Note: the PDK is modified. The flow below ran on IHP SG13G2 with a modified .lib file, in which the cells' delays, pin capacitances and power were randomly rescaled. The results are therefore not those of the original IHP SG13G2. The other PDK files (.lef, .gds, wire RC) are unchanged.

**src/rtl/mem_stage_pkg.sv**
```systemverilog
// Shared encodings for the MEM stage: access sizes, FSM states and lane helpers.
// Sizes follow the RISC-V funct3[1:0] convention so they can be wired straight from decode.
package mem_stage_pkg;

  localparam logic [1:0] SZ_B = 2'd0;
  localparam logic [1:0] SZ_H = 2'd1;
  localparam logic [1:0] SZ_W = 2'd2;
  localparam logic [1:0] SZ_D = 2'd3;

  typedef enum logic [1:0] {
    MS_IDLE = 2'd0,
    MS_REQ  = 2'd1,
    MS_WAIT = 2'd2,
    MS_DONE = 2'd3
  } mem_state_e;

  // Low address bits that must be zero for an access of the given size.
  function automatic logic [2:0] size_mask(input logic [1:0] size);
    case (size)
      SZ_B:    return 3'b000;
      SZ_H:    return 3'b001;
      SZ_W:    return 3'b011;
      default: return 3'b111;
    endcase
  endfunction

  function automatic logic [7:0] be_base(input logic [1:0] size);
    case (size)
      SZ_B:    return 8'h01;
      SZ_H:    return 8'h03;
      SZ_W:    return 8'h0F;
      default: return 8'hFF;
    endcase
  endfunction

endpackage

```
**src/rtl/mem_align.sv**
```systemverilog
// Byte-lane steering between the core and a doubleword-wide data memory.
// Purely combinational: store shift + byte enables, load extract + sign/zero extend.
module mem_align
  import mem_stage_pkg::*;
#(
  parameter int XLEN = 64
) (
  input  logic [2:0]      st_off,
  input  logic [1:0]      st_size,
  input  logic [XLEN-1:0] st_data,
  output logic [XLEN-1:0] st_wdata,
  output logic [7:0]      st_be,
  input  logic [2:0]      ld_off,
  input  logic [1:0]      ld_size,
  input  logic            ld_unsigned,
  input  logic [XLEN-1:0] ld_rdata,
  output logic [XLEN-1:0] ld_data
);

  logic [XLEN-1:0] ld_shift;

  assign st_wdata = st_data << {st_off, 3'b000};
  assign st_be    = be_base(st_size) << st_off;
  assign ld_shift = ld_rdata >> {ld_off, 3'b000};

  // Truncate to the access size, then replicate either zero or the top bit.
  always_comb begin
    ld_data = ld_shift;
    case (ld_size)
      SZ_B: ld_data = {{(XLEN-8){~ld_unsigned & ld_shift[7]}}, ld_shift[7:0]};
      SZ_H: ld_data = {{(XLEN-16){~ld_unsigned & ld_shift[15]}}, ld_shift[15:0]};
      SZ_W: ld_data = {{(XLEN-32){~ld_unsigned & ld_shift[31]}}, ld_shift[31:0]};
      default: ld_data = ld_shift;
    endcase
  end

endmodule

```
**src/rtl/mem_stage.sv**
```systemverilog
// MEM stage of the 64-bit pipeline: drives a req/gnt/rvalid data port,
// stalls upstream while an access is in flight and registers the MEM->WB bundle.
module mem_stage
  import mem_stage_pkg::*;
#(
  parameter int XLEN = 64
) (
  input  logic            clk,
  input  logic            reset,
  input  logic            ValidM,
  input  logic            RegWriteM,
  input  logic            MemToRegM,
  input  logic            MemReadM,
  input  logic            MemWriteM,
  input  logic [1:0]      MemSizeM,
  input  logic            MemUnsignedM,
  input  logic [4:0]      RD_M,
  input  logic [XLEN-1:0] ALU_ResultM,
  input  logic [XLEN-1:0] WriteDataM,
  output logic            StallM,
  output logic            dmem_req,
  output logic            dmem_we,
  output logic [XLEN-1:0] dmem_addr,
  output logic [XLEN-1:0] dmem_wdata,
  output logic [7:0]      dmem_be,
  input  logic            dmem_gnt,
  input  logic            dmem_rvalid,
  input  logic [XLEN-1:0] dmem_rdata,
  output logic            ValidW,
  output logic            RegWriteW,
  output logic            MemToRegW,
  output logic            MisalignW,
  output logic [4:0]      RD_W,
  output logic [XLEN-1:0] ALU_ResultW,
  output logic [XLEN-1:0] ReadDataW
);

  mem_state_e state;

  logic            is_mem;
  logic            aligned;
  logic            start;
  logic [XLEN-1:0] st_wdata;
  logic [7:0]      st_be;
  logic [XLEN-1:0] ld_data;

  logic [2:0]      ld_off;
  logic [1:0]      ld_size;
  logic            ld_unsigned;
  logic            hold_load;
  logic            hold_regwrite;
  logic            hold_memtoreg;
  logic [4:0]      hold_rd;
  logic [XLEN-1:0] hold_alu;
  logic [XLEN-1:0] hold_rdata;

  assign is_mem  = ValidM & (MemReadM | MemWriteM);
  assign aligned = (ALU_ResultM[2:0] & size_mask(MemSizeM)) == 3'b000;
  assign start   = is_mem & aligned;

  // Store lanes come from the live inputs; load lanes from the offset latched at start.
  mem_align #(.XLEN(XLEN)) u_align (
    .st_off      (ALU_ResultM[2:0]),
    .st_size     (MemSizeM),
    .st_data     (WriteDataM),
    .st_wdata    (st_wdata),
    .st_be       (st_be),
    .ld_off      (ld_off),
    .ld_size     (ld_size),
    .ld_unsigned (ld_unsigned),
    .ld_rdata    (dmem_rdata),
    .ld_data     (ld_data)
  );

  // DONE releases the stall so the next instruction enters MEM right after it.
  always_comb begin
    StallM = 1'b0;
    if (reset) begin
      case (state)
        MS_IDLE:         StallM = start;
        MS_REQ, MS_WAIT: StallM = 1'b1;
        default:         StallM = 1'b0;
      endcase
    end
  end

  always_ff @(posedge clk) begin
    if (!reset) begin
      state         <= MS_IDLE;
      dmem_req      <= 1'b0;
      dmem_we       <= 1'b0;
      dmem_addr     <= '0;
      dmem_wdata    <= '0;
      dmem_be       <= '0;
      ValidW        <= 1'b0;
      RegWriteW     <= 1'b0;
      MemToRegW     <= 1'b0;
      MisalignW     <= 1'b0;
      RD_W          <= '0;
      ALU_ResultW   <= '0;
      ReadDataW     <= '0;
      ld_off        <= '0;
      ld_size       <= '0;
      ld_unsigned   <= 1'b0;
      hold_load     <= 1'b0;
      hold_regwrite <= 1'b0;
      hold_memtoreg <= 1'b0;
      hold_rd       <= '0;
      hold_alu      <= '0;
      hold_rdata    <= '0;
    end else begin
      case (state)
        MS_IDLE: begin
          if (start) begin
            ValidW        <= 1'b0;
            RegWriteW     <= 1'b0;
            MemToRegW     <= 1'b0;
            MisalignW     <= 1'b0;
            dmem_req      <= 1'b1;
            dmem_we       <= MemWriteM;
            dmem_addr     <= {ALU_ResultM[XLEN-1:3], 3'b000};
            dmem_wdata    <= st_wdata;
            dmem_be       <= st_be;
            ld_off        <= ALU_ResultM[2:0];
            ld_size       <= MemSizeM;
            ld_unsigned   <= MemUnsignedM;
            hold_load     <= MemReadM & ~MemWriteM;
            hold_regwrite <= RegWriteM;
            hold_memtoreg <= MemToRegM;
            hold_rd       <= RD_M;
            hold_alu      <= ALU_ResultM;
            state         <= MS_REQ;
          end else begin
            // Pass-through; a memory op reaching here is misaligned and must not write back.
            ValidW      <= ValidM;
            RegWriteW   <= RegWriteM & ~is_mem;
            MemToRegW   <= MemToRegM;
            MisalignW   <= is_mem;
            RD_W        <= RD_M;
            ALU_ResultW <= ALU_ResultM;
            ReadDataW   <= '0;
          end
        end
        MS_REQ: begin
          ValidW    <= 1'b0;
          RegWriteW <= 1'b0;
          MemToRegW <= 1'b0;
          MisalignW <= 1'b0;
          if (dmem_gnt) begin
            dmem_req <= 1'b0;
            state    <= dmem_we ? MS_DONE : MS_WAIT;
          end
        end
        MS_WAIT: begin
          ValidW    <= 1'b0;
          RegWriteW <= 1'b0;
          MemToRegW <= 1'b0;
          MisalignW <= 1'b0;
          if (dmem_rvalid) begin
            hold_rdata <= ld_data;
            state      <= MS_DONE;
          end
        end
        MS_DONE: begin
          ValidW      <= 1'b1;
          RegWriteW   <= hold_regwrite;
          MemToRegW   <= hold_memtoreg;
          MisalignW   <= 1'b0;
          RD_W        <= hold_rd;
          ALU_ResultW <= hold_alu;
          ReadDataW   <= hold_load ? hold_rdata : '0;
          state       <= MS_IDLE;
        end
        default: state <= MS_IDLE;
      endcase
    end
  end

endmodule
```
**config.mk**
```make
export PLATFORM = ihp-sg13g2
export DESIGN_NAME = mem_stage
export DESIGN_NICKNAME = d
export VERILOG_FILES = /design/src/rtl/mem_stage_pkg.sv /design/src/rtl/mem_align.sv /design/src/rtl/mem_stage.sv
export SDC_FILE = /design/constraint.sdc
export NUM_CORES = 1
export LEC_CHECK = 0
export BUFFER_PORTS_ARGS = -buffer_cell sg13g2_buf_2
export CAP_MARGIN = 25
export CORE_MARGIN = 20
export CORE_UTILIZATION = 38
export DETAILED_ROUTE_END_ITERATION = 12
export LIB_FILES = /design/modified/sg13g2_stdcell_typ_1p20V_25C.lib
export SLEW_MARGIN = 20
export SYNTH_ARGS = -nofsm -noshare
export SYNTH_HDL_FRONTEND = slang
export SYNTH_HIERARCHICAL = 1
export SYNTH_SLANG_ARGS = --single-unit
```
**constraint.sdc**
```tcl
create_clock -name clk -period 2 [get_ports clk]
set_input_delay 0.4 -clock clk [delete_from_list [all_inputs] [get_ports clk]]
set_output_delay 0.4 -clock clk [all_outputs]
set_load 0.02 [all_outputs]
```
**ihp-sg13g2_excerpts/config.mk**
```make
# Excerpt of ihp-sg13g2/config.mk
# A value set with ?= is a default, which the design's own settings replace.
export DONT_USE_CELLS += \
sg13g2_lgcp_1 \
sg13g2_sighold \
sg13g2_slgcp_1 \
sg13g2_dfrbp_2
export IO_PLACER_V ?= Metal2
export IO_PLACER_H ?= Metal3
export CORE_MARGIN ?= 17.5
export PLACE_DENSITY ?= 0.65
export MIN_ROUTING_LAYER    ?= Metal2
export MAX_ROUTING_LAYER    ?= Metal5
```
**ihp-sg13g2_excerpts/tech.lef**
```lef
# Excerpt of ihp-sg13g2/lef/sg13g2_tech.lef
LAYER Metal1
  TYPE ROUTING ;
  DIRECTION HORIZONTAL ;
  PITCH 0.42 ;
  WIDTH 0.16 ;
END Metal1
LAYER Metal2
  TYPE ROUTING ;
  DIRECTION VERTICAL ;
  PITCH 0.48 ;
  WIDTH 0.20 ;
END Metal2
LAYER Metal3
  TYPE ROUTING ;
  DIRECTION HORIZONTAL ;
  PITCH 0.42 ;
  WIDTH 0.20 ;
END Metal3
LAYER Metal4
  TYPE ROUTING ;
  DIRECTION VERTICAL ;
  PITCH 0.48 ;
  WIDTH 0.20 ;
END Metal4
LAYER Metal5
  TYPE ROUTING ;
  DIRECTION HORIZONTAL ;
  PITCH 0.42 ;
  WIDTH 0.20 ;
END Metal5
# Excerpt of ihp-sg13g2/lef/sg13g2_stdcell.lef
SITE CoreSite
  CLASS CORE ;
  SIZE 0.48 BY 3.78 ;
END CoreSite
```
**ihp-sg13g2_excerpts/setRC.tcl**
```tcl
# Excerpt of ihp-sg13g2/setRC.tcl
# kohm/um and pF/um, for estimates until the routed wires are extracted.
set_layer_rc -layer Metal2 -resistance 2.53519E-03 -capacitance 1.69121E-04
set_layer_rc -layer Metal3 -resistance 1.54329E-03 -capacitance 1.82832E-04
set_layer_rc -layer Metal4 -resistance 6.31424E-04 -capacitance 1.66454E-04
set_layer_rc -layer Metal5 -resistance 6.84051E-04 -capacitance 8.57431E-05
set_wire_rc -signal -resistance 2.07259E-03 -capacitance 1.73072E-04
set_wire_rc -clock -resistance 2.48603E-03 -capacitance 1.44812E-04
```
**ihp-sg13g2_excerpts/modified/cells.lib**
```liberty
/* modified .lib (not the original values) */
/* An excerpt, not the whole library; the values are the modified ones that the flow read. It holds,
   for a selection of cell families, the type with the most instances after synthesis (run 1). It
   also covers part of the worst setup path after layout (run 1). Delay tables are given for some
   arcs of that path, cut to the rows and columns near its slews and loads. Of an arc's conditions,
   only those that set its delay on the path are kept. Further tables are examples, with their first
   few index points only. Everything else is left out. */
/* /design/modified/sg13g2_stdcell_typ_1p20V_25C.lib (modified) */
library (sg13g2_stdcell_typ_1p20V_25C) {
  delay_model : table_lookup;
  capacitive_load_unit (1,pf);
  leakage_power_unit : "1pW";
  time_unit : "1ns";
  voltage_unit : "1V";
  nom_voltage : 1.2;
  power_lut_template (POWER_7x7ds1) {
    variable_1 : input_transition_time;
    variable_2 : total_output_net_capacitance;
  }
  lu_table_template (TIMING_DELAY_7x7ds1) {
    variable_1 : input_net_transition;
    variable_2 : total_output_net_capacitance;
  }
  power_lut_template (passive_POWER_7x1ds1) {
    variable_1 : input_transition_time;
  }
  cell (sg13g2_a221oi_1) {
    area : 14.5152;
    cell_leakage_power : 184.692;
    pin (Y) {
      direction : "output";
      function : "!((A1*A2)+(B1*B2)+C1)";
      max_capacitance : 0.3;
    }
    pin (A1) {
      direction : "input";
      capacitance : 0.00264023;
      rise_capacitance : 0.00261771;
      fall_capacitance : 0.00266275;
    }
    pin (A2) {
      direction : "input";
      capacitance : 0.0026722;
      rise_capacitance : 0.00271518;
      fall_capacitance : 0.00262923;
    }
    pin (B1) {
      direction : "input";
      capacitance : 0.00260283;
      rise_capacitance : 0.00259543;
      fall_capacitance : 0.00261024;
    }
    pin (B2) {
      direction : "input";
      capacitance : 0.00268833;
      rise_capacitance : 0.00274587;
      fall_capacitance : 0.00263079;
    }
    pin (C1) {
      direction : "input";
      capacitance : 0.00254175;
      rise_capacitance : 0.0026107;
      fall_capacitance : 0.0024728;
    }
  }
  cell (sg13g2_a22oi_1) {
    area : 10.8486;
    pin (Y) {
      direction : "output";
      function : "!((A1*A2)+(B1*B2))";
      max_capacitance : 0.3;
      timing () {
        related_pin : "A1";
        timing_sense : negative_unate;
        timing_type : combinational;
        when : "(A2 * B1)";
        cell_rise (TIMING_DELAY_7x7ds1) {
          index_1 ("0.0966, 0.174");
          index_2 ("0.001, 0.0234, 0.039");
          values ( \
            "0.148471, 0.396129, 0.56005", \
            "0.178557, 0.446308, 0.611695" \
          );
        }
      }
    }
    pin (A1) {
      direction : "input";
      capacitance : 0.00276221;
      rise_capacitance : 0.00274171;
      fall_capacitance : 0.00278272;
    }
    pin (A2) {
      direction : "input";
      capacitance : 0.00275516;
      rise_capacitance : 0.00280088;
      fall_capacitance : 0.00270945;
    }
    pin (B1) {
      direction : "input";
      capacitance : 0.0027037;
      rise_capacitance : 0.00282579;
      fall_capacitance : 0.00258162;
    }
    pin (B2) {
      direction : "input";
      capacitance : 0.0026837;
      rise_capacitance : 0.00274012;
      fall_capacitance : 0.00262728;
    }
  }
  cell (sg13g2_and2_1) {
    area : 9.072;
    cell_leakage_power : 82.566;
    pin (X) {
      direction : "output";
      function : "(A*B)";
      max_capacitance : 0.3;
      timing () {
        related_pin : "B";
        timing_sense : positive_unate;
        timing_type : combinational;
        cell_fall (TIMING_DELAY_7x7ds1) {
          index_1 ("0.0186, 0.0966");
          index_2 ("0.001, 0.0234, 0.039");
          values ( \
            "0.0970828, 0.186385, 0.241768", \
            "0.153838, 0.244927, 0.300538" \
          );
        }
      }
    }
    pin (A) {
      direction : "input";
      capacitance : 0.0031782;
      rise_capacitance : 0.00318046;
      fall_capacitance : 0.00317593;
    }
    pin (B) {
      direction : "input";
      capacitance : 0.00317015;
      rise_capacitance : 0.00323687;
      fall_capacitance : 0.00310343;
    }
  }
  cell (sg13g2_buf_1) {
    area : 7.2576;
    cell_leakage_power : 68.3965;
    pin (X) {
      direction : "output";
      function : "A";
      max_capacitance : 0.3;
    }
    pin (A) {
      direction : "input";
      capacitance : 0.00310084;
      rise_capacitance : 0.00314104;
      fall_capacitance : 0.00306065;
    }
  }
  cell (sg13g2_buf_2) {
    area : 9.072;
    pin (X) {
      direction : "output";
      function : "A";
      max_capacitance : 0.6;
      timing () {
        related_pin : "A";
        timing_sense : positive_unate;
        timing_type : combinational;
        cell_rise (TIMING_DELAY_7x7ds1) {
          index_1 ("0.0966, 0.174, 0.3294, 0.6408");
          index_2 ("0.001, 0.0468");
          values ( \
            "0.118756, 0.209198", \
            "0.149521, 0.241845", \
            "0.194046, 0.291741", \
            "0.25519, 0.365441" \
          );
        }
      }
    }
    pin (A) {
      direction : "input";
      capacitance : 0.00358839;
      rise_capacitance : 0.00364831;
      fall_capacitance : 0.00352846;
    }
  }
  cell (sg13g2_dfrbpq_1) {
    area : 48.9888;
    cell_leakage_power : 306.31;
    pin (Q) {
      direction : "output";
      function : "IQ";
      max_capacitance : 0.3;
    }
    pin (CLK) {
      direction : "input";
      capacitance : 0.00368367;
      rise_capacitance : 0.00394924;
      fall_capacitance : 0.00337385;
      internal_power () {
        rise_power (passive_POWER_7x1ds1) {
          index_1 ("0.0186, 0.0966, 0.174");
          values ( \
            "0.0134771, 0.0130058, 0.013038" \
          );
        }
      }
    }
    pin (D) {
      direction : "input";
      capacitance : 0.00188809;
      rise_capacitance : 0.00187467;
      fall_capacitance : 0.00190153;
    }
    pin (RESET_B) {
      direction : "input";
      capacitance : 0.00676526;
      rise_capacitance : 0.00677846;
      fall_capacitance : 0.00675425;
    }
    ff (IQ,IQN) {
      clear : "RESET_B'";
      clocked_on : "CLK";
      next_state : "D";
    }
  }
  cell (sg13g2_dfrbpq_2) {
    area : 50.8032;
    pin (Q) {
      direction : "output";
      function : "IQ";
      max_capacitance : 0.6;
      timing () {
        related_pin : "CLK";
        timing_sense : non_unate;
        timing_type : rising_edge;
        cell_rise (TIMING_DELAY_7x7ds1) {
          index_1 ("0.0186, 0.0966");
          index_2 ("0.001, 0.0468");
          values ( \
            "0.180877, 0.258385", \
            "0.22143, 0.298928" \
          );
        }
      }
    }
    pin (CLK) {
      direction : "input";
      capacitance : 0.00369615;
      rise_capacitance : 0.00396216;
      fall_capacitance : 0.00338579;
    }
    pin (D) {
      direction : "input";
      capacitance : 0.00189296;
      rise_capacitance : 0.00187973;
      fall_capacitance : 0.00190621;
    }
    pin (RESET_B) {
      direction : "input";
      capacitance : 0.00682386;
      rise_capacitance : 0.00683764;
      fall_capacitance : 0.00681238;
    }
    ff (IQ,IQN) {
      clear : "RESET_B'";
      clocked_on : "CLK";
      next_state : "D";
    }
  }
  cell (sg13g2_inv_1) {
    area : 5.4432;
    cell_leakage_power : 53.5527;
    pin (Y) {
      direction : "output";
      function : "!(A)";
      max_capacitance : 0.3;
      timing () {
        related_pin : "A";
        timing_sense : negative_unate;
        timing_type : combinational;
        cell_rise (TIMING_DELAY_7x7ds1) {
          index_1 ("0.0186, 0.0966, 0.174");
          index_2 ("0.001, 0.0234, 0.039");
          values ( \
            "0.0300245, 0.123949, 0.18708", \
            "0.0581568, 0.185973, 0.251619", \
            "0.0722106, 0.235104, 0.308406" \
          );
        }
      }
    }
    pin (A) {
      direction : "input";
      capacitance : 0.00309685;
      rise_capacitance : 0.00315274;
      fall_capacitance : 0.00304097;
    }
  }
  cell (sg13g2_mux2_1) {
    area : 18.144;
    cell_leakage_power : 270.973;
    pin (X) {
      direction : "output";
      function : "(!S*A0)+(S*A1)";
      max_capacitance : 0.3;
      internal_power () {
        related_pin : "S";
        rise_power (POWER_7x7ds1) {
          index_1 ("0.0186, 0.0966");
          index_2 ("0.001, 0.0234");
          values ( \
            "0.0141598, 0.0147535", \
            "0.0140173, 0.0145809" \
          );
        }
      }
    }
    pin (A0) {
      direction : "input";
      capacitance : 0.00264152;
      rise_capacitance : 0.00268186;
      fall_capacitance : 0.00260118;
    }
    pin (A1) {
      direction : "input";
      capacitance : 0.00274038;
      rise_capacitance : 0.00278056;
      fall_capacitance : 0.0027002;
    }
    pin (S) {
      direction : "input";
      capacitance : 0.00479779;
      rise_capacitance : 0.00484176;
      fall_capacitance : 0.00475383;
    }
  }
  cell (sg13g2_mux2_2) {
    area : 19.9584;
    pin (X) {
      direction : "output";
      function : "(!S*A0)+(S*A1)";
      max_capacitance : 0.6;
      timing () {
        related_pin : "S";
        timing_sense : negative_unate;
        timing_type : combinational;
        when : "(A0 * !A1)";
        cell_fall (TIMING_DELAY_7x7ds1) {
          index_1 ("0.0186, 0.0966");
          index_2 ("0.001, 0.0468");
          values ( \
            "0.247938, 0.369759", \
            "0.299641, 0.421853" \
          );
        }
      }
    }
    pin (A0) {
      direction : "input";
      capacitance : 0.00263348;
      rise_capacitance : 0.00267097;
      fall_capacitance : 0.00259597;
    }
    pin (A1) {
      direction : "input";
      capacitance : 0.00273151;
      rise_capacitance : 0.00276914;
      fall_capacitance : 0.00269388;
    }
    pin (S) {
      direction : "input";
      capacitance : 0.00479007;
      rise_capacitance : 0.00483417;
      fall_capacitance : 0.00474596;
    }
  }
  cell (sg13g2_nand2_1) {
    area : 7.2576;
    cell_leakage_power : 52.8096;
    pin (Y) {
      direction : "output";
      function : "!(A*B)";
      max_capacitance : 0.3;
    }
    pin (A) {
      direction : "input";
      capacitance : 0.00271277;
      rise_capacitance : 0.00275198;
      fall_capacitance : 0.00267357;
    }
    pin (B) {
      direction : "input";
      capacitance : 0.00279943;
      rise_capacitance : 0.00291027;
      fall_capacitance : 0.00268859;
    }
  }
  cell (sg13g2_nand3_1) {
    area : 9.072;
    pin (Y) {
      direction : "output";
      function : "!(A*B*C)";
      max_capacitance : 0.3;
      timing () {
        related_pin : "A";
        timing_sense : negative_unate;
        timing_type : combinational;
        cell_fall (TIMING_DELAY_7x7ds1) {
          index_1 ("0.0186, 0.0966");
          index_2 ("0.001, 0.0234");
          values ( \
            "0.0632586, 0.25955", \
            "0.0999657, 0.312597" \
          );
        }
      }
    }
    pin (A) {
      direction : "input";
      capacitance : 0.00270698;
      rise_capacitance : 0.0027408;
      fall_capacitance : 0.00267317;
    }
    pin (B) {
      direction : "input";
      capacitance : 0.00282892;
      rise_capacitance : 0.00292802;
      fall_capacitance : 0.00272983;
    }
    pin (C) {
      direction : "input";
      capacitance : 0.00280042;
      rise_capacitance : 0.00291423;
      fall_capacitance : 0.0026866;
    }
  }
  cell (sg13g2_nor2_1) {
    area : 7.2576;
    cell_leakage_power : 62.1926;
    pin (Y) {
      direction : "output";
      function : "!(A+B)";
      max_capacitance : 0.3;
      timing () {
        related_pin : "A";
        timing_sense : negative_unate;
        timing_type : combinational;
        cell_rise (TIMING_DELAY_7x7ds1) {
          index_1 ("0.0186, 0.0966");
          index_2 ("0.001, 0.0234");
          values ( \
            "0.0696335, 0.287042", \
            "0.108914, 0.338706" \
          );
        }
      }
    }
    pin (A) {
      direction : "input";
      capacitance : 0.00291905;
      rise_capacitance : 0.00289169;
      fall_capacitance : 0.00294641;
    }
    pin (B) {
      direction : "input";
      capacitance : 0.0028023;
      rise_capacitance : 0.00287306;
      fall_capacitance : 0.00273153;
    }
  }
  cell (sg13g2_o21ai_1) {
    area : 9.072;
    cell_leakage_power : 75.984;
    pin (Y) {
      direction : "output";
      function : "!((A1+A2)*B1)";
      max_capacitance : 0.3;
      timing () {
        related_pin : "A1";
        timing_sense : negative_unate;
        timing_type : combinational;
        cell_rise (TIMING_DELAY_7x7ds1) {
          index_1 ("0.0186, 0.0966, 0.174");
          index_2 ("0.001, 0.0234, 0.039");
          values ( \
            "0.0748625, 0.250462, 0.370702", \
            "0.10679, 0.286756, 0.407313", \
            "0.12755, 0.317817, 0.438815" \
          );
        }
      }
      internal_power () {
        related_pin : "B1";
        rise_power (POWER_7x7ds1) {
          index_1 ("0.0186, 0.0966");
          index_2 ("0.001, 0.0234, 0.039");
          values ( \
            "0.00321062, 0.00418424, 0.00416979", \
            "0.00291987, 0.00373678, 0.00381066" \
          );
        }
      }
    }
    pin (A1) {
      direction : "input";
      capacitance : 0.00306811;
      rise_capacitance : 0.0031524;
      fall_capacitance : 0.00298382;
    }
    pin (A2) {
      direction : "input";
      capacitance : 0.00303995;
      rise_capacitance : 0.00321006;
      fall_capacitance : 0.00286983;
    }
    pin (B1) {
      direction : "input";
      capacitance : 0.00292076;
      rise_capacitance : 0.00300265;
      fall_capacitance : 0.00283887;
    }
  }
  cell (sg13g2_or2_1) {
    area : 9.072;
    cell_leakage_power : 141.321;
    pin (X) {
      direction : "output";
      function : "(A+B)";
      max_capacitance : 0.3;
      timing () {
        related_pin : "A";
        timing_sense : positive_unate;
        timing_type : combinational;
        cell_rise (TIMING_DELAY_7x7ds1) {
          index_1 ("0.0186, 0.0966, 0.174");
          index_2 ("0.001, 0.0234, 0.039");
          values ( \
            "0.0603124, 0.130905, 0.177378", \
            "0.100078, 0.17123, 0.21776", \
            "0.125722, 0.197804, 0.244291" \
          );
        }
      }
    }
    pin (A) {
      direction : "input";
      capacitance : 0.00303656;
      rise_capacitance : 0.00302494;
      fall_capacitance : 0.00304817;
    }
    pin (B) {
      direction : "input";
      capacitance : 0.00282546;
      rise_capacitance : 0.00288922;
      fall_capacitance : 0.00276168;
    }
  }
  cell (sg13g2_tiehi) {
    area : 7.2576;
    cell_leakage_power : 52.2595;
    pin (L_HI) {
      direction : "output";
      function : "1";
    }
  }
}
```
# results with the modified .lib
[Word level (Yosys, flattened, before mapping)]
Cells that the tools add are included.
Operators by class
  add/sub/neg operators: 0
  multipliers: 0
  divide/modulo/power cells: 0
  magnitude comparators: 0
  equal/unequal tests: 11
  shift-type cells: 3
  mux-type cells: 28
  bitwise operators: 12
  reductions and logical operators: 13
Operator list (number)
  64-bit case mux with 2 select lines: 2
  64-bit 2-to-1 mux: 3
  64-bit case mux with 3 select lines: 1
  64-bit by 6-bit left shift with 64-bit output: 1
  64-bit by 6-bit >> shifter with 64-bit output: 1
  8-bit case mux with 3 select lines: 1
  5-bit case mux with 2 select lines: 1
  1-bit case mux with 3 select lines: 3
  3-bit case mux with 3 select lines: 1
  2-bit equality test (second input constant): 4
  1-bit 2-to-1 mux: 8
  2-bit != test (second input constant): 4
  2-bit case mux with 4 select lines: 1
  8-bit by 3-bit left shift with 8-bit output: 1
  1-bit AND: 7
  2-bit by 1-bit equality test with 1-bit output (second input constant): 3
  2-bit zero test: 3
  2-bit 2-to-1 mux: 3
  1-bit case mux with 2 select lines: 3
  2-bit AND reduction: 3
  3-bit AND reduction: 2
  5-bit 2-to-1 mux: 1
  2-bit nonzero test: 2
  3-bit AND: 1
  other kinds (5): 7
Storage, ports and cells
  flip-flop bits (word level): 416
  bits in latches: 0
  bits in writable memories: 0
  bits in read-only memories: 0
  input bits: 209
  output and inout port bits: 276
  word-level logic and storage cells: 89
  memories: 0

[Depth between registers and ports, before layout]
Gate-level depths: netlist (run 1).
  word-level depth: 7
  gate-level depth with buffers: 11
  mapped depth without buffers: 6

[Modules after synthesis]
The synthesis (run 1) kept the hierarchy.
Modules (own cells, without submodules)
  mem_stage: instances 1, cells each 1660, area an instance 29349.7 um2, seq. area each 17244.1 um2
  mem_align: instances 1, cells each 552, area an instance 7114.9 um2, seq. area each 0.0 um2

[Worst setup path before layout (run 1)]
No wires, ideal clock.
  kind: register -> register
  start: register ld_off[0]
  end: register hold_rdata[36]
  setup time: 0.133 ns
  data arrival time: 2.075 ns
  data required time: 1.867 ns
  setup slack: -0.207 ns
  cell stages (with the launch flop): 12
  buffers on the path: 5
  period minus slack after synthesis: 2.207 ns
  cell sequence: dfrbpq_1 > buf_16 > buf_16 > mux2_1 > mux4_1 > a22oi_1 > buf_4 > buf_16 > buf_16 > nand3_1 > mux2_1 > and2_1
On the way
  word-level cells in the longest chain between the ends: 3
Ends and longest elaborated chain
  from (decl): RTL line mem_stage.sv:47  | logic [2:0] ld_off;
  from (signal assigned): RTL line mem_stage.sv:124  | ld_off <= ALU_ResultM[2:0];
  64-bit by 6-bit >> shifter with 64-bit output *: RTL line mem_align.sv:24  | assign ld_shift = ld_rdata >> {ld_off, 3'b000};
  1-bit AND, on equally long branches: RTL line mem_align.sv:32, mem_align.sv:30, mem_align.sv:31
  64-bit case mux with 3 select lines *: RTL line mem_align.sv:29  | case (ld_size)
  via ld_data[36]: RTL line mem_stage.sv:45  | logic [XLEN-1:0] ld_data;
  to (signal assigned): RTL line mem_stage.sv:160  | hold_rdata <= ld_data;
  to (decl): RTL line mem_stage.sv:55  | logic [XLEN-1:0] hold_rdata;
Mark *: on every way through the listed nets, which the timed path passes. The rest lies on a longest branch.
A chain may end at the register's enable or synchronous reset.

[Worst setup path in the final report (run 1)]
  start: register ld_off[0]
  end: register hold_rdata[33]
Same word-level chain as after synthesis.

[Cells and area after synthesis (run 1), for the excerpt's cell types]
Instances and area
  dfrbpq_1: number 352, area 17244.1 um2
  o21ai_1: number 328, area 2975.6 um2
  nand2_1: number 261, area 1894.2 um2
  buf_1: number 213, area 1545.9 um2
  nor2_1: number 208, area 1509.6 um2
  mux2_1: number 190, area 3447.4 um2
  and2_1: number 93, area 843.7 um2
  inv_1: number 72, area 391.9 um2
  a221oi_1: number 71, area 1030.6 um2
  buf_2: number 42, area 381.0 um2
  nand3_1: number 34, area 308.4 um2
  a22oi_1: number 32, area 347.2 um2
  or2_1: number 12, area 108.9 um2
  mux2_2: number 11, area 219.5 um2
  tiehi: number 1, area 7.3 um2
  types not in the excerpt (19): number 292, area 4209.4 um2
  all cells: number 2212, area 36464.6 um2

[Worst setup path after layout (run 1), arc by arc]
Extracted parasitics: loads include the wires, and delays are computed at the effective capacitance, not at the whole load.
Launch
  kind: register -> register
  launch clock arrival: 0.4176 ns
Arcs
  dfrbpq_2: timing arc CLK->Q, edges rise->rise, input wire delay 0.0000 ns, input transition 0.0358 ns, load capacitance 0.0353 pF, arc delay 0.2472 ns, arrival at the output 0.6648 ns
  buf_8: timing arc A->X, edges rise->rise, input wire delay 0.0012 ns, input transition 0.0888 ns, load capacitance 0.0293 pF, arc delay 0.1284 ns, arrival at the output 0.7943 ns
  mux2_2: timing arc S->X, edges rise->fall, input wire delay 0.0005 ns, input transition 0.0386 ns, load capacitance 0.0111 pF, arc delay 0.2880 ns, arrival at the output 1.0828 ns
  mux4_1: timing arc A3->X, edges fall->fall, input wire delay 0.0001 ns, input transition 0.0739 ns, load capacitance 0.0109 pF, arc delay 0.3550 ns, arrival at the output 1.4379 ns
  a22oi_1: timing arc A1->Y, edges fall->rise, input wire delay 0.0001 ns, input transition 0.0966 ns, load capacitance 0.0086 pF, arc delay 0.2327 ns, arrival at the output 1.6707 ns
  buf_2: timing arc A->X, edges rise->rise, input wire delay 0.0001 ns, input transition 0.2090 ns, load capacitance 0.0366 pF, arc delay 0.2318 ns, arrival at the output 1.9026 ns
  buf_8: timing arc A->X, edges rise->rise, input wire delay 0.0006 ns, input transition 0.1105 ns, load capacitance 0.0736 pF, arc delay 0.1605 ns, arrival at the output 2.0637 ns
  buf_8: timing arc A->X, edges rise->rise, input wire delay 0.0016 ns, input transition 0.0648 ns, load capacitance 0.0137 pF, arc delay 0.1058 ns, arrival at the output 2.1710 ns
  nand3_1: timing arc A->Y, edges rise->fall, input wire delay 0.0002 ns, input transition 0.0286 ns, load capacitance 0.0097 pF, arc delay 0.1448 ns, arrival at the output 2.3161 ns
  mux2_1: timing arc A0->X, edges fall->fall, input wire delay 0.0002 ns, input transition 0.1510 ns, load capacitance 0.0046 pF, arc delay 0.2448 ns, arrival at the output 2.5610 ns
  and2_1: timing arc B->X, edges fall->fall, input wire delay 0.0000 ns, input transition 0.0659 ns, load capacitance 0.0036 pF, arc delay 0.1421 ns, arrival at the output 2.7031 ns
At the end point
  data arrival time: 2.7032 ns
  data required time: 2.2916 ns
  setup slack: -0.4116 ns

# results with the modified .lib
==> results by stage, run 1 <==
Setup path:
- The total stage count of the critical path is 10.
- The critical path required time is between 2 and 2.5 ns.
- The kind of end point of the critical path is a flip-flop.
- STA classifies the critical path startpoint as a flip-flop.
- On the critical path, the stage with the largest delay is an instance of sg13g2_mux4_1.
- The critical path contains buffers and inverters numbering 4 combined.
- For this run, the slowest stage of the critical path takes roughly 0.35 ns.
- The critical path data arrival time is 2.70 ns.
- Traced cell by cell, the critical path runs through buf_8 > mux2_2 > mux4_1 > a22oi_1 > buf_2 > buf_8 > buf_8 > nand3_1 > mux2_1 > and2_1.
- The critical path is of the reg2reg type.
- The critical-path maximum fanout is 8.
- The most frequent cell on the critical path is sg13g2_buf_8.
- The kind of cell adding the most delay to the critical path is multiplexers.
- Counting cells, the worst reg-to-reg path comes to 10.

GRT:
- The Metal3 usage in global routing is 0.171.
- The first global-routing pass estimated approximately 150 mm of wire.
- The global routing's busiest layer is Metal2.
- The total global routing overflow is 0.
- Entering global routing, the biggest net connects 9 pins.
- The number of global-route vias before repair is about 20k.
- The total global routing track utilization is 0.108.
- The initial antenna violation count is 0.
- In the global route stage, Metal4 resource usage came out at 0.00619.
- The global routing Metal2 resource utilization is 0.264.

Logic synthesis:
- For this run, the number of Yosys warnings is 4.
- In the synthesized netlist, the number of instances is approximately 2.2k.
- Counting distinct cell types in the post-synthesis netlist gives 34.
- Of the synthesized area, sequential elements account for 0.473.
- Among all flip-flop cells after synthesis, the most frequent one is sg13g2_dfrbpq_1.
- By instance count, the leading cell after synthesis is sg13g2_dfrbpq_1.
- Averaged over all synthesized cells, the footprint is roughly 16 µm².
- By area the synthesized netlist is led by sg13g2_dfrbpq_1, sg13g2_mux2_1, sg13g2_o21ai_1.
- The number of storage elements in the synthesis netlist is ~350.
- The cell type contributing the most total cell area after synthesis is sg13g2_dfrbpq_1.
- Of the post-synthesis cell area, the dominant cell type holds 0.473.
- The post-synthesis cell area is 36500 µm².
- In the synthesized netlist, the cells that appear most often are sg13g2_dfrbpq_1, sg13g2_o21ai_1, sg13g2_nand2_1.

Power:
- IR analysis of the VDD net gives a maximum drop of between 20 and 25 mV.
- The static leakage is ~2.7 µW.
- The power density relative to cell area is just over 500 nW/µm².
- The overall power after layout is between 20000 and 30000 µW.

Clock tree:
- After clock tree synthesis, the clock-pin slew on the worst setup and hold paths is ~0.040 ns.
- The buffer cell driving the clock tree root is sg13g2_buf_16.
- Clock tree synthesis found a total of between 300 and 400 sinks.
- TritonCTS built the clock tree.
- The number of H-tree levels is 3.
- The later pin in the worst-skew pair is clocked with a latency of ~0.42 ns.
- The count of hold-fix buffers inserted at cts is 0.
- TritonCTS created 53 clock buffers.
- Counting along the longest clock path gives a buffer depth of 3.

Cells and area:
- The fraction of final layout cells sized beyond drive strength 1 is 0.237.
- The final layout net count is between 3k and 4k.
- The repair_antennas step left the layout with diodes totalling 0.
- With fillers left out, the area of the finished cells amounts to 49900 µm².
- The layout has approximately 5.3k filler cells.
- The area growth from synthesis to layout is 37.0%.

Routing:
- The first-pass iteration count of the detailed router is 5.
- The wire length reported by the detailed router is ~110 mm.
- The mean number of vias per cell is ~6.
- The number of nets with antenna violations after detailed routing is 0.
- Detailed routing inserted a total of 19.8k vias.
- The violation count after the first detailed-routing iteration is about 1.3k.
- The average wire length per cell after detail routing is approximately 32 µm.
- The post-detailed-route DRC marker count is 0.

Placed design:
- The half-perimeter wire length of the detailed placement result is between 80 and 90 mm.
- Routability-driven placement finished with a final weighted congestion of 0.611.
- The worst setup timing slack at the placement stage is -0.588 ns.
- After detailed placement, the total cell area comes to 45400 µm².
- The number of I/O port buffers is between 400 and 500.

Die:
- The number of rows in the core area is 81.
- Pin placement for this block handled between 400 and 500 I/O pins.
- The floorplan step defined a die boundary enclosing ~120000 µm².
- In this run the standard cell core region covers about 95000 µm².
- The die span in y is roughly 350 µm.
- The number of tap cells added at floorplan is 0.
- The initial core utilization is 0.385.
- Measured along the x axis, the die boundary spans between 300 and 400 µm.

Timing:
- The count of final hold-check violations is 0.
- Based on the critical path, the design can be clocked at up to roughly 410 MHz.
- The minimum period implied by the final worst setup slack is 2.41 ns.
- Once routing completed, OpenROAD measured the worst setup slack at -0.412 ns.
- Setup violations remaining at the end of the flow were counted as 150.
- The transition time of the tightest slew-check pin is between 0.3 and 0.4 ns.
- The final setup TNS is -17.91 ns.
- The number of max-slew violations in the final report is 0.
- The worst-case clock skew is ~0.011 ns.
- The number of max-fanout violations in the final report is 0.
- The normalized max-slew margin is 0.851.
- Setup repair after global routing could not meet its margin everywhere.
- In the finished design, the share of the clock period the worst path needs comes to 1.21.

Hold path:
- The cell depth of the worst hold path is 3.
- The class of the tightest hold or removal check is in2reg.

Outcome:
- The final reports fail on negative setup slack.
- The flow ran to the end, but the final reports show violations.

Run:
- Across the run, the number of max-cap violations was 0.
## per-stage QoR
step	hold WS, ns	utilization	std cells
after floorplan	0.303	-	2565
after global placement	0.314	0.479	3228
after detailed placement	0.321	0.479	3233
after CTS	0.133	0.512	3303
after global routing	0.138	0.527	3323
final	0.211	0.527	3323
## placed cells by master (no fill, tap or decap), drive strengths merged, types with 7 or more instances in the layout
cell / instances
and2: 93
dfrbpq: 352
tiehi: 352
or3: 8
inv: 73
a21oi: 25
a21o: 11
buf: 1045
mux4: 25
a22oi: 32
or2: 14
a221oi: 71
nand2b: 13
mux2: 201
nand4: 148
o21ai: 328
nand2: 261
nor2b: 7
nand3: 34
nor3: 12
nor2: 211
## cells by family after synthesis
| kind of cell | count (synthesis) | share of synthesized area |
|---|---|---|
| mux | 226 | 0.127 |
| buf+inv | 360 | 0.0845 |
| simple gates | 805 | 0.186 |
| flops | 352 | 0.473 |
| other cells | 2 | 0.000398 |
| compound gates | 467 | 0.129 |
## final timing paths
check	startpoint	to	slack, ns
setup / recovery	ld_off[0]	hold_rdata[33]	-0.41
hold reg to reg	hold_rdata[63]	ReadDataW[63]	0.33
hold / removal	ALU_ResultM[27]	hold_alu[27]	0.21
setup reg to reg	ld_off[0]	hold_rdata[33]	-0.41
## layout make-up
| cell class | instances | area, µm² | share of cell area |
|---|---|---|---|
| clock buffers | 57 | 2590 | 0.0518 |
| inverters | 73 | 408 | 0.00817 |
| multi-input cells | 1498 | 16200 | 0.324 |
| flip-flops and latches | 352 | 17200 | 0.345 |
| tie cells | 355 | 2580 | 0.0516 |
| repair buffers | 988 | 11000 | 0.220 |
## repair_timing
action / CTS / global route
pin swaps: 35 / 171
endpoints found under the setup margin: 119 / 312
setup buffers: 14 / 24
resized for setup: 66 / 116
## power by group
group | internal (µW) | switching (µW)
Clock | 4960 | 2690
Combinational | 2660 | 2210
Sequential | 12400 | 250
Total | 20100 | 5140
## sequential cells by signal, summed over array words and instances (netlist names), 5 cells and up
name	cells
hold_alu	62
dmem_be	8
ReadDataW	64
dmem_wdata	64
ALU_ResultW	64
hold_rd	5
RD_W	5
hold_rdata	64
## tightest hold or removal path, stage by stage
cell	delay, ns
sg13g2_buf_2	0.08
sg13g2_nand4_1	0.06
sg13g2_o21ai_1	0.05
## layer usage
| layer | wire (µm) | vias up | part of all wire |
|---|---|---|---|
| Metal1 | - | 9891 | - |
| Metal2 | 54100 | 9237 | 0.51 |
| Metal3 | 45800 | 660 | 0.43 |
| Metal4 | 5540 | 4 | 0.052 |
| Metal5 | 22 | - | 0.00021 |
No activity file was read; power rests on OpenSTA's default activity.
==> run 2, diff against run 1 <==
GPL_TIMING_DRIVEN = 0   (was unset)
# results with the modified .lib
==> run 2 against run 1 <==
- largest cell class unchanged
- via count grew 4.9%
- combinational power is 3% higher
- critical path type unchanged
- global-route usage rose by 1.4 points
- fmax decreased by 14%
- critical endpoint is now hold_rdata[54]
- the run still ends with negative setup slack unresolved
- cell count grew 1.2%
==> results by stage, run 2 (same netlist as run 1, synthesis figures left out) <==
Clock tree:
- Counting along the longest clock path gives a buffer depth of 3.
- The clock-pin slew reported for the worst setup and hold paths after clock tree synthesis is approximately 0.040 ns.
- The clock tree synthesis step divided the H-tree into 3 levels.
- TritonCTS built the clock tree.
- The count of hold-fix buffers inserted at cts is 0.
- The tree is rooted in a sg13g2_buf_16.
- The clock buffer count from CTS is 53.
- The later-pin clock latency in the skew report is 0.43 ns.
- The TritonCTS sink count is between 300 and 400.

Power:
- The static leakage is approximately 2.7 µW.
- Of the total power, the share spent switching nets is 0.211.
- The share of total power dissipated in sequential elements is 0.499.
- The share of total power dissipated in the clock network is 0.303.
- In this run the power density over the cells is 503 nW/µm².
- The net switching power is ~5400 µW.
- The worst-case vdd ir drop is 25.0 mV.
- The share of total power dissipated in combinational logic is 0.198.
- The cell-internal power is between 15000 and 20000 µW.

Placed design:
- Counting tap cells, the placed design contains a total of 3257 instances.
- Port buffering added 480 buffers.
- Detailed placement ended at an HPWL of a little under 100 mm.
- The cell area after placement is ~45000 µm².
- The routability congestion estimate from global placement is ~0.61.

Setup path:
- The critical path startpoint category is a flip-flop.
- The critical path data arrival time is around 3.1 ns.
- The register-to-register setup slack is -0.79 ns.
- The kind of end point of the critical path is a flip-flop.
- At the worst endpoint, the required time is ~2.3 ns.
- The kind of critical path is reg2reg.
- The critical-path maximum fanout is 5.

Die:
- The die area is between 100000 and 150000 µm².
- The initial utilization of the core area, before any placement, comes to 0.385.
- The die width is about 350 µm.
- The number of rows in the core area is 81.
- The I/O pin count is just under 500.
- The die is approximately 350 µm tall.
- The number of tap cells added at floorplan is 0.
- The placeable core area is approximately 95000 µm².

Routing:
- The wire length reported by the detailed router is 119 mm.
- The first TritonRoute pass finished after 6 iterations.
- The routed length on Metal3 is approximately 51 mm.
- After detailed routing, the average wire length per cell comes to 35.4 µm.
- The wire length on Metal4 is 8.90 mm.
- The Metal2 wire length is approximately 60 mm.
- The violation count after the first detailed-routing iteration is between 1.5k and 2k.
- The mean number of vias per cell is 6.18.
- The post-detailed-route DRC marker count is 0.
- The number of nets with antenna violations after detailed routing is 0.
- The final route contains between 20k and 25k vias.

Cells and area:
- The number of antenna diodes in the final layout is 0.
- The final layout net count is 3570.
- The total non-filler cell area in the finished layout is between 50000 and 60000 µm².
- The area growth from synthesis to layout is 38.2%.
- The library cells used most frequently in the layout, excluding fill and tap cells, are sg13g2_buf_2, sg13g2_tiehi, sg13g2_dfrbpq_1.
- The most common cell after layout, fill and taps aside is sg13g2_buf_2.
- The final standard cell count with taps included and fillers excluded is 3363.
- In the final layout, the share of cells above drive strength 1 is 0.236.

Timing:
- The number of max-fanout violations in the final report was 0.
- Based on the critical path, the design can be clocked at up to around 360 MHz.
- The worst path in the final design needs a cycle of 2.79 ns, including I/O delays and setup.
- The number of max-slew violations in the final report is 0.
- In the finished design, the share of the clock period the worst path needs comes to 1.40.
- The count of final hold-check violations is 0.
- Headroom to the max-slew limit came out at 0.828.
- Setup violations remaining at the end of the flow were counted as roughly 200.
- The worst-case clock skew is 0.00992 ns.
- Once routing completed, OpenROAD measured the worst setup slack at -0.793 ns.
- Setup repair after global routing could not meet its margin everywhere.
- At the pin with the least slew margin, the transition time is approximately 0.43 ns.

GRT:
- Across every metal layer, demand over resource in global routing totals 0.122.
- The maximum number of pins on one net before global-route repair is 9.
- The first-pass GRT wire length is between 150 and 200 mm.
- The number of global-route vias before repair is 20.5k.
- The initial antenna violation count was 0.
- The total global routing overflow is 0.

Outcome:
- The checks that failed: negative setup slack.
- The run finished, with violations left.

Run:
- The max-capacitance violation count is 0.

Hold path:
- The class of the tightest hold or removal check is in2reg.
==> run 2: cell types whose count changed in the layout (fill, tap and decap cells not counted), moves of 5 or more <==
cell / change
sg13g2_nor3_1: -5
sg13g2_buf_16: +5
sg13g2_buf_4: +12
sg13g2_nor3_2: +5
sg13g2_buf_2: -7
sg13g2_buf_8: -10
sg13g2_buf_1: +40
==> run 2: worst paths after layout <==
| path | from | end | depth (start not counted) |
|---|---|---|---|
| min | ALU_ResultM[2] | hold_alu[2] | 3 |
| min reg2reg | hold_rdata[31] | ReadDataW[31] | 2 |
| max reg2reg | ld_off[0] | hold_rdata[54] | 13 |
| max | ld_off[0] | hold_rdata[54] | 13 |
==> run 2: cell type report <==
cell class	instances	area [µm²]
sequential	352	17300
timing repair buffer	744	8160
fill	5308	44400
multi-input combinational	1498	16200
tie	355	2580
buffer	284	3200
inverter	73	415
clock buffer	57	2590
==> run 2: power by group through the flow <==
| stage | clock network (µW) | registers, µW | logic (µW) |
|---|---|---|---|
| detailed placement | 0 | 12800 | 4250 |
| floorplan | 0 | 12900 | 2400 |
| CTS | 7700 | 12700 | 4490 |
| finish | 7670 | 12700 | 5020 |
| global placement | 0 | 12800 | 3900 |
| global route | 7960 | 12700 | 5300 |
==> run 2: routing by layer <==
| layer | vias to the layer above | GRT usage | part of all wire |
|---|---|---|---|
| Metal1 | 9971 | - | - |
| Metal2 | 9744 | 0.297 | 0.49 |
| Metal3 | 1025 | 0.190 | 0.43 |
| Metal4 | 28 | 0.0111 | 0.075 |
| Metal5 | - | 0.000920 | 0.0039 |
==> run 2: worst max-delay path: stages, from the launching register on <==
cell	delay, ns
sg13g2_dfrbpq_2	0.30
sg13g2_buf_16	0.15
sg13g2_buf_16	0.09
sg13g2_mux2_1	0.23
sg13g2_mux4_1	0.33
sg13g2_a22oi_1	0.22
sg13g2_buf_4	0.23
sg13g2_buf_16	0.11
sg13g2_buf_16	0.09
sg13g2_buf_16	0.08
sg13g2_buf_16	0.08
sg13g2_nand3_1	0.26
sg13g2_mux2_1	0.32
sg13g2_and2_1	0.16
==> run 2: timing repair <==
action                     in CTS  in global routing
setup endpoints to repair     351                317
resized for setup             175                196
pin swaps                      19                 62
setup buffers                  13                 41
gates cloned                    0                  0
==> run 2: stage by stage <==
stage | util | total power [µW] | hold WS (ns) | TNS [ns] | worst slack, ns
final | 0.532 | 25400 | 0.196 | -48.86 | -0.793
after global placement | 0.458 | 16700 | 0.320 | -167.77 | -0.802
after CTS | 0.511 | 24800 | 0.115 | -51.82 | -0.869
after detailed placement | 0.474 | 17000 | 0.318 | -436.62 | -1.99
after global routing | 0.532 | 26000 | 0.116 | -64.43 | -0.939
after floorplan | - | 15300 | 0.303 | -3.29 | -0.131
==> run 3, diff against run 2 <==
SYNTH_HIERARCHICAL = unset   (was 1)
# results with the modified .lib
==> run 3 against run 2 <==
- the run still ends with negative setup slack unresolved
- register-to-register slack improved by 0.33 ns
- core utilization increased by 1.0 points
- non-clock buffer count decreased by 100
- clock skew increased by 0.0074 ns
- largest cell class unchanged
- critical path type unchanged
- first-iteration DRC count decreased by 16%
- clock power about the same
- combinational power decreased by 5.8%
- worst hold slack improved by 0.048 ns
- die area decreased by 3.7%
- flip-flop and latch count unchanged
==> results by stage, run 3 <==
Outcome:
- The run finished, with violations left.
- The final reports fail on negative setup slack.

Logic synthesis:
- Ranked by instance count, the synthesized netlist is headed by sg13g2_dfrbpq_1, sg13g2_nand2_1, sg13g2_a21oi_1.
- For this run, the register share of the synthesized area comes to 0.494.
- The total number of yosys warnings is 1.
- The mean cell area of the mapped netlist is 16.8 µm².
- The cell type contributing the most total cell area after synthesis is sg13g2_dfrbpq_1.
- The number of storage elements in the synthesis netlist is roughly 350.
- By area the synthesized netlist is led by sg13g2_dfrbpq_1, sg13g2_mux2_1, sg13g2_nand2_1.
- The area share of the largest cell type after synthesis is 0.494.
- The number of distinct library cells after synthesis is 33.
- The mapped netlist covers approximately 35000 µm².
- The dominant cell by count in the synthesized netlist is sg13g2_dfrbpq_1.
- In the synthesized netlist, the number of instances is ~2.1k.
- The most used flip-flop cell after synthesis is sg13g2_dfrbpq_1.

Hold path:
- The worst hold path passes through 3 cells.
- The class of the tightest hold or removal check is in2reg.
- The start point of the worst min-delay path is ALU_ResultM[12].
- The sink of the worst hold path is hold_alu[12].

Routing:
- The number of nets with antenna violations after detailed routing is 0.
- The first-pass iteration count of the detailed router is 5.
- The mean number of vias per cell is just under 6.
- The wire length reported by the detailed router is 113 mm.
- The average wire length per cell after detail routing is 35.7 µm.
- The uppermost metal layer occupied by signal nets is Metal5.
- The violation count after the first detailed-routing iteration is approximately 1.4k.
- The routed length on Metal3 is between 40 and 50 mm.
- The detailed router placed about 19k vias in this run.
- In the final routing, the length of wire on Metal2 measures approximately 56 mm.
- In the routed design, unresolved DRC markers number 0.
- The wire length on Metal4 is around 7.9 mm.

Timing:
- The number of max-slew violations in the final report is 0.
- Setup violations remaining at the end of the flow were counted as around 180.
- The number of max-fanout violations in the final report is 0.
- The normalized max-slew margin is 0.782.
- The worst-case clock skew is between 0.015 and 0.02 ns.
- Setup repair after global routing could not meet its margin everywhere.
- The count of final hold-check violations is 0.
- The minimum period implied by the final worst setup slack is 2.47 ns.
- The maximum clock rate is just over 400 MHz.
- The minimum setup slack in the final design is -0.467 ns.
- The transition time of the tightest slew-check pin is 0.545 ns.
- In the finished design, the share of the clock period the worst path needs comes to 1.23.

Setup path:
- The critical path contains buffers and inverters numbering 8 combined.
- STA classifies the critical path startpoint as a flip-flop.
- The most frequent cell on the critical path is sg13g2_buf_16.
- In this run the critical register-to-register path is captured at hold_rdata[30].
- For the worst setup path, the data required time is approximately 2.3 ns.
- Walking the worst path, the cells encountered are buf_8 > mux2_2 > buf_2 > mux4_1 > a22oi_1 > buf_4 > buf_1 > buf_8 > buf_16 > buf_16 > buf_16 > nand3_1 > nor2b_1.
- Along the worst path, the maximum fanout reaches 8.
- The cell family contributing the most delay on the critical path is buffers and inverters.
- STA classifies the critical path endpoint as a flip-flop.
- The worst register-to-register path begins at ld_off[1].
- Across all register-to-register paths, the minimum setup slack is -0.47 ns.
- The worst reg2reg path depth is 13.
- In this design, the stage delay of the slowest critical-path cell is roughly 0.33 ns.
- Data arrives at the worst endpoint at 2.77 ns.
- By startpoint and endpoint, the worst setup path is classified as reg2reg.
- The total stage count of the critical path is 13.
- For this design, the slowest cell found on the critical path is sg13g2_mux4_1.

GRT:
- Entering global routing, the biggest net connects 9 pins.
- The number of global-route vias before repair is between 15k and 20k.
- The total overflow left after global routing is 0.
- The total global routing track utilization is 0.122.
- The first global-routing pass estimated 159 mm of wire.
- The initial antenna violation count was 0.

Run:
- The max-capacitance violation count is 0.

Die:
- The initial core utilization is 0.386.
- The die span in y is around 340 µm.
- The I/O pin count is a little under 500.
- Tap insertion was completed with 0 tapcells.
- The die area is roughly 120000 µm².
- In this run the core area contains a little under 80 standard-cell rows.
- The die width is roughly 340 µm.
- The placeable core area is approximately 90000 µm².

Clock tree:
- Clock-pin slew was measured on the worst setup and hold paths at around 0.040 ns.
- The later pin in the worst-skew pair is clocked with a latency of 0.43 ns.
- The TritonCTS sink count is approximately 350.
- The tree is rooted in a sg13g2_buf_16.
- In this run, post-CTS hold repair placed 0 buffers.
- TritonCTS created 53 clock buffers.
- The H-tree was split into 3 levels.
- The buffer depth of the longest clock path is 3.
- TritonCTS built the clock tree.

Power:
- The overall power after layout is 25000 µW.
- The power density relative to cell area is about 510 nW/µm².
- The static leakage is around 2.5 µW.
- IR analysis of the VDD net gives a maximum drop of between 9 and 10 mV.

Cells and area:
- The footprint of the multi-input gates is approximately 15000 µm².
- The repair_antennas step left the layout with diodes totalling 0.
- The fraction of final layout cells sized beyond drive strength 1 is 0.275.
- In the layout the commonest cells are sg13g2_buf_2, sg13g2_tiehi, sg13g2_dfrbpq_1.
- The finished layout holds around 3.2k standard cells, fillers aside.
- The layout overhead on the synthesized area is 40.2%.
- Registers take 17200 µm².
- The most common cell after layout, fill and taps aside is sg13g2_buf_2.
- The final layout net count is about 3.4k.
- Counting the fill cells in the layout gives 4998.

Placed design:
- The number of I/O port buffers is 475.
- The number of placed instances, taps included, is ~3k.
- Detailed placement ended at an HPWL of 93.0 mm.
- The worst setup timing slack at the placement stage is -1.73 ns.
- The routability congestion estimate from global placement is 0.625.
## run 3: what timing repair did
action,in CTS,in global routing
setup buffers,57,11
endpoints found under the setup margin,351,329
gates cloned,0,0
resized for setup,395,63
pin swaps,53,31
hold endpoints to repair,0,0
## run 3: where the power goes
part | internal (µW) | switching (µW)
registers | 12400 | 208
clock network | 4960 | 2710
logic | 2720 | 2000
## run 3: area by class of cell
type,instances,share of cell area
flip-flops and latches,352,0.352
tie cells,355,0.0526
repair buffers,692,0.158
inverters,207,0.0234
clock buffers,57,0.0528
plain buffers,236,0.0576
multi-input cells,1274,0.303
## run 3: routing by layer
layer	track usage	up-vias
Metal2	0.293	8660
Metal5	0.000552	-
Metal4	0.0112	28
Metal1	-	9131
Metal3	0.193	836
## run 3: cells by family (layout without fill, tap and decap cells)
family,after synthesis,in the layout,share of synthesized area
simple gates,528,528,0.120
mux,227,227,0.145
compound gates,519,519,0.145
flops,352,352,0.494
other cells,2,355,0.000415
buf+inv,455,1192,0.0951
## run 3: worst max path at each step
stage / startpoint / to / slack (ns)
floorplan: ld_off[1] / hold_rdata[32] / -0.18
global placement: ALU_ResultM[1] / dmem_wdata[40] / -0.61
detailed placement: ALU_ResultM[1] / ALU_ResultW[8] / -1.73
CTS: ld_off[1] / hold_rdata[35] / -0.45
global route: ld_off[1] / hold_rdata[30] / -0.51
finish: ld_off[1] / hold_rdata[30] / -0.47
## run 3: worst register-to-register path, stage by stage, from the launching register on
cell and delay (ns):
sg13g2_dfrbpq_2 0.24, sg13g2_buf_8 0.12, sg13g2_mux2_2 0.29, sg13g2_buf_2 0.14, sg13g2_mux4_1 0.33, sg13g2_a22oi_1 0.21
sg13g2_buf_4 0.20, sg13g2_buf_1 0.13, sg13g2_buf_8 0.12, sg13g2_buf_16 0.10, sg13g2_buf_16 0.09, sg13g2_buf_16 0.09
sg13g2_nand3_1 0.11, sg13g2_nor2b_1 0.16
## run 3: metrics by stage
step	area (µm²)	hold slack, ns	utilization	TNS [ns]
final	49000	0.244	0.542	-27.30
after global routing	49000	0.177	0.542	-53.40
after CTS	48500	0.162	0.537	-26.21
after detailed placement	43100	0.323	0.476	-403.98
after global placement	41900	0.320	0.463	-132.18
after floorplan	37600	0.303	-	-5.59
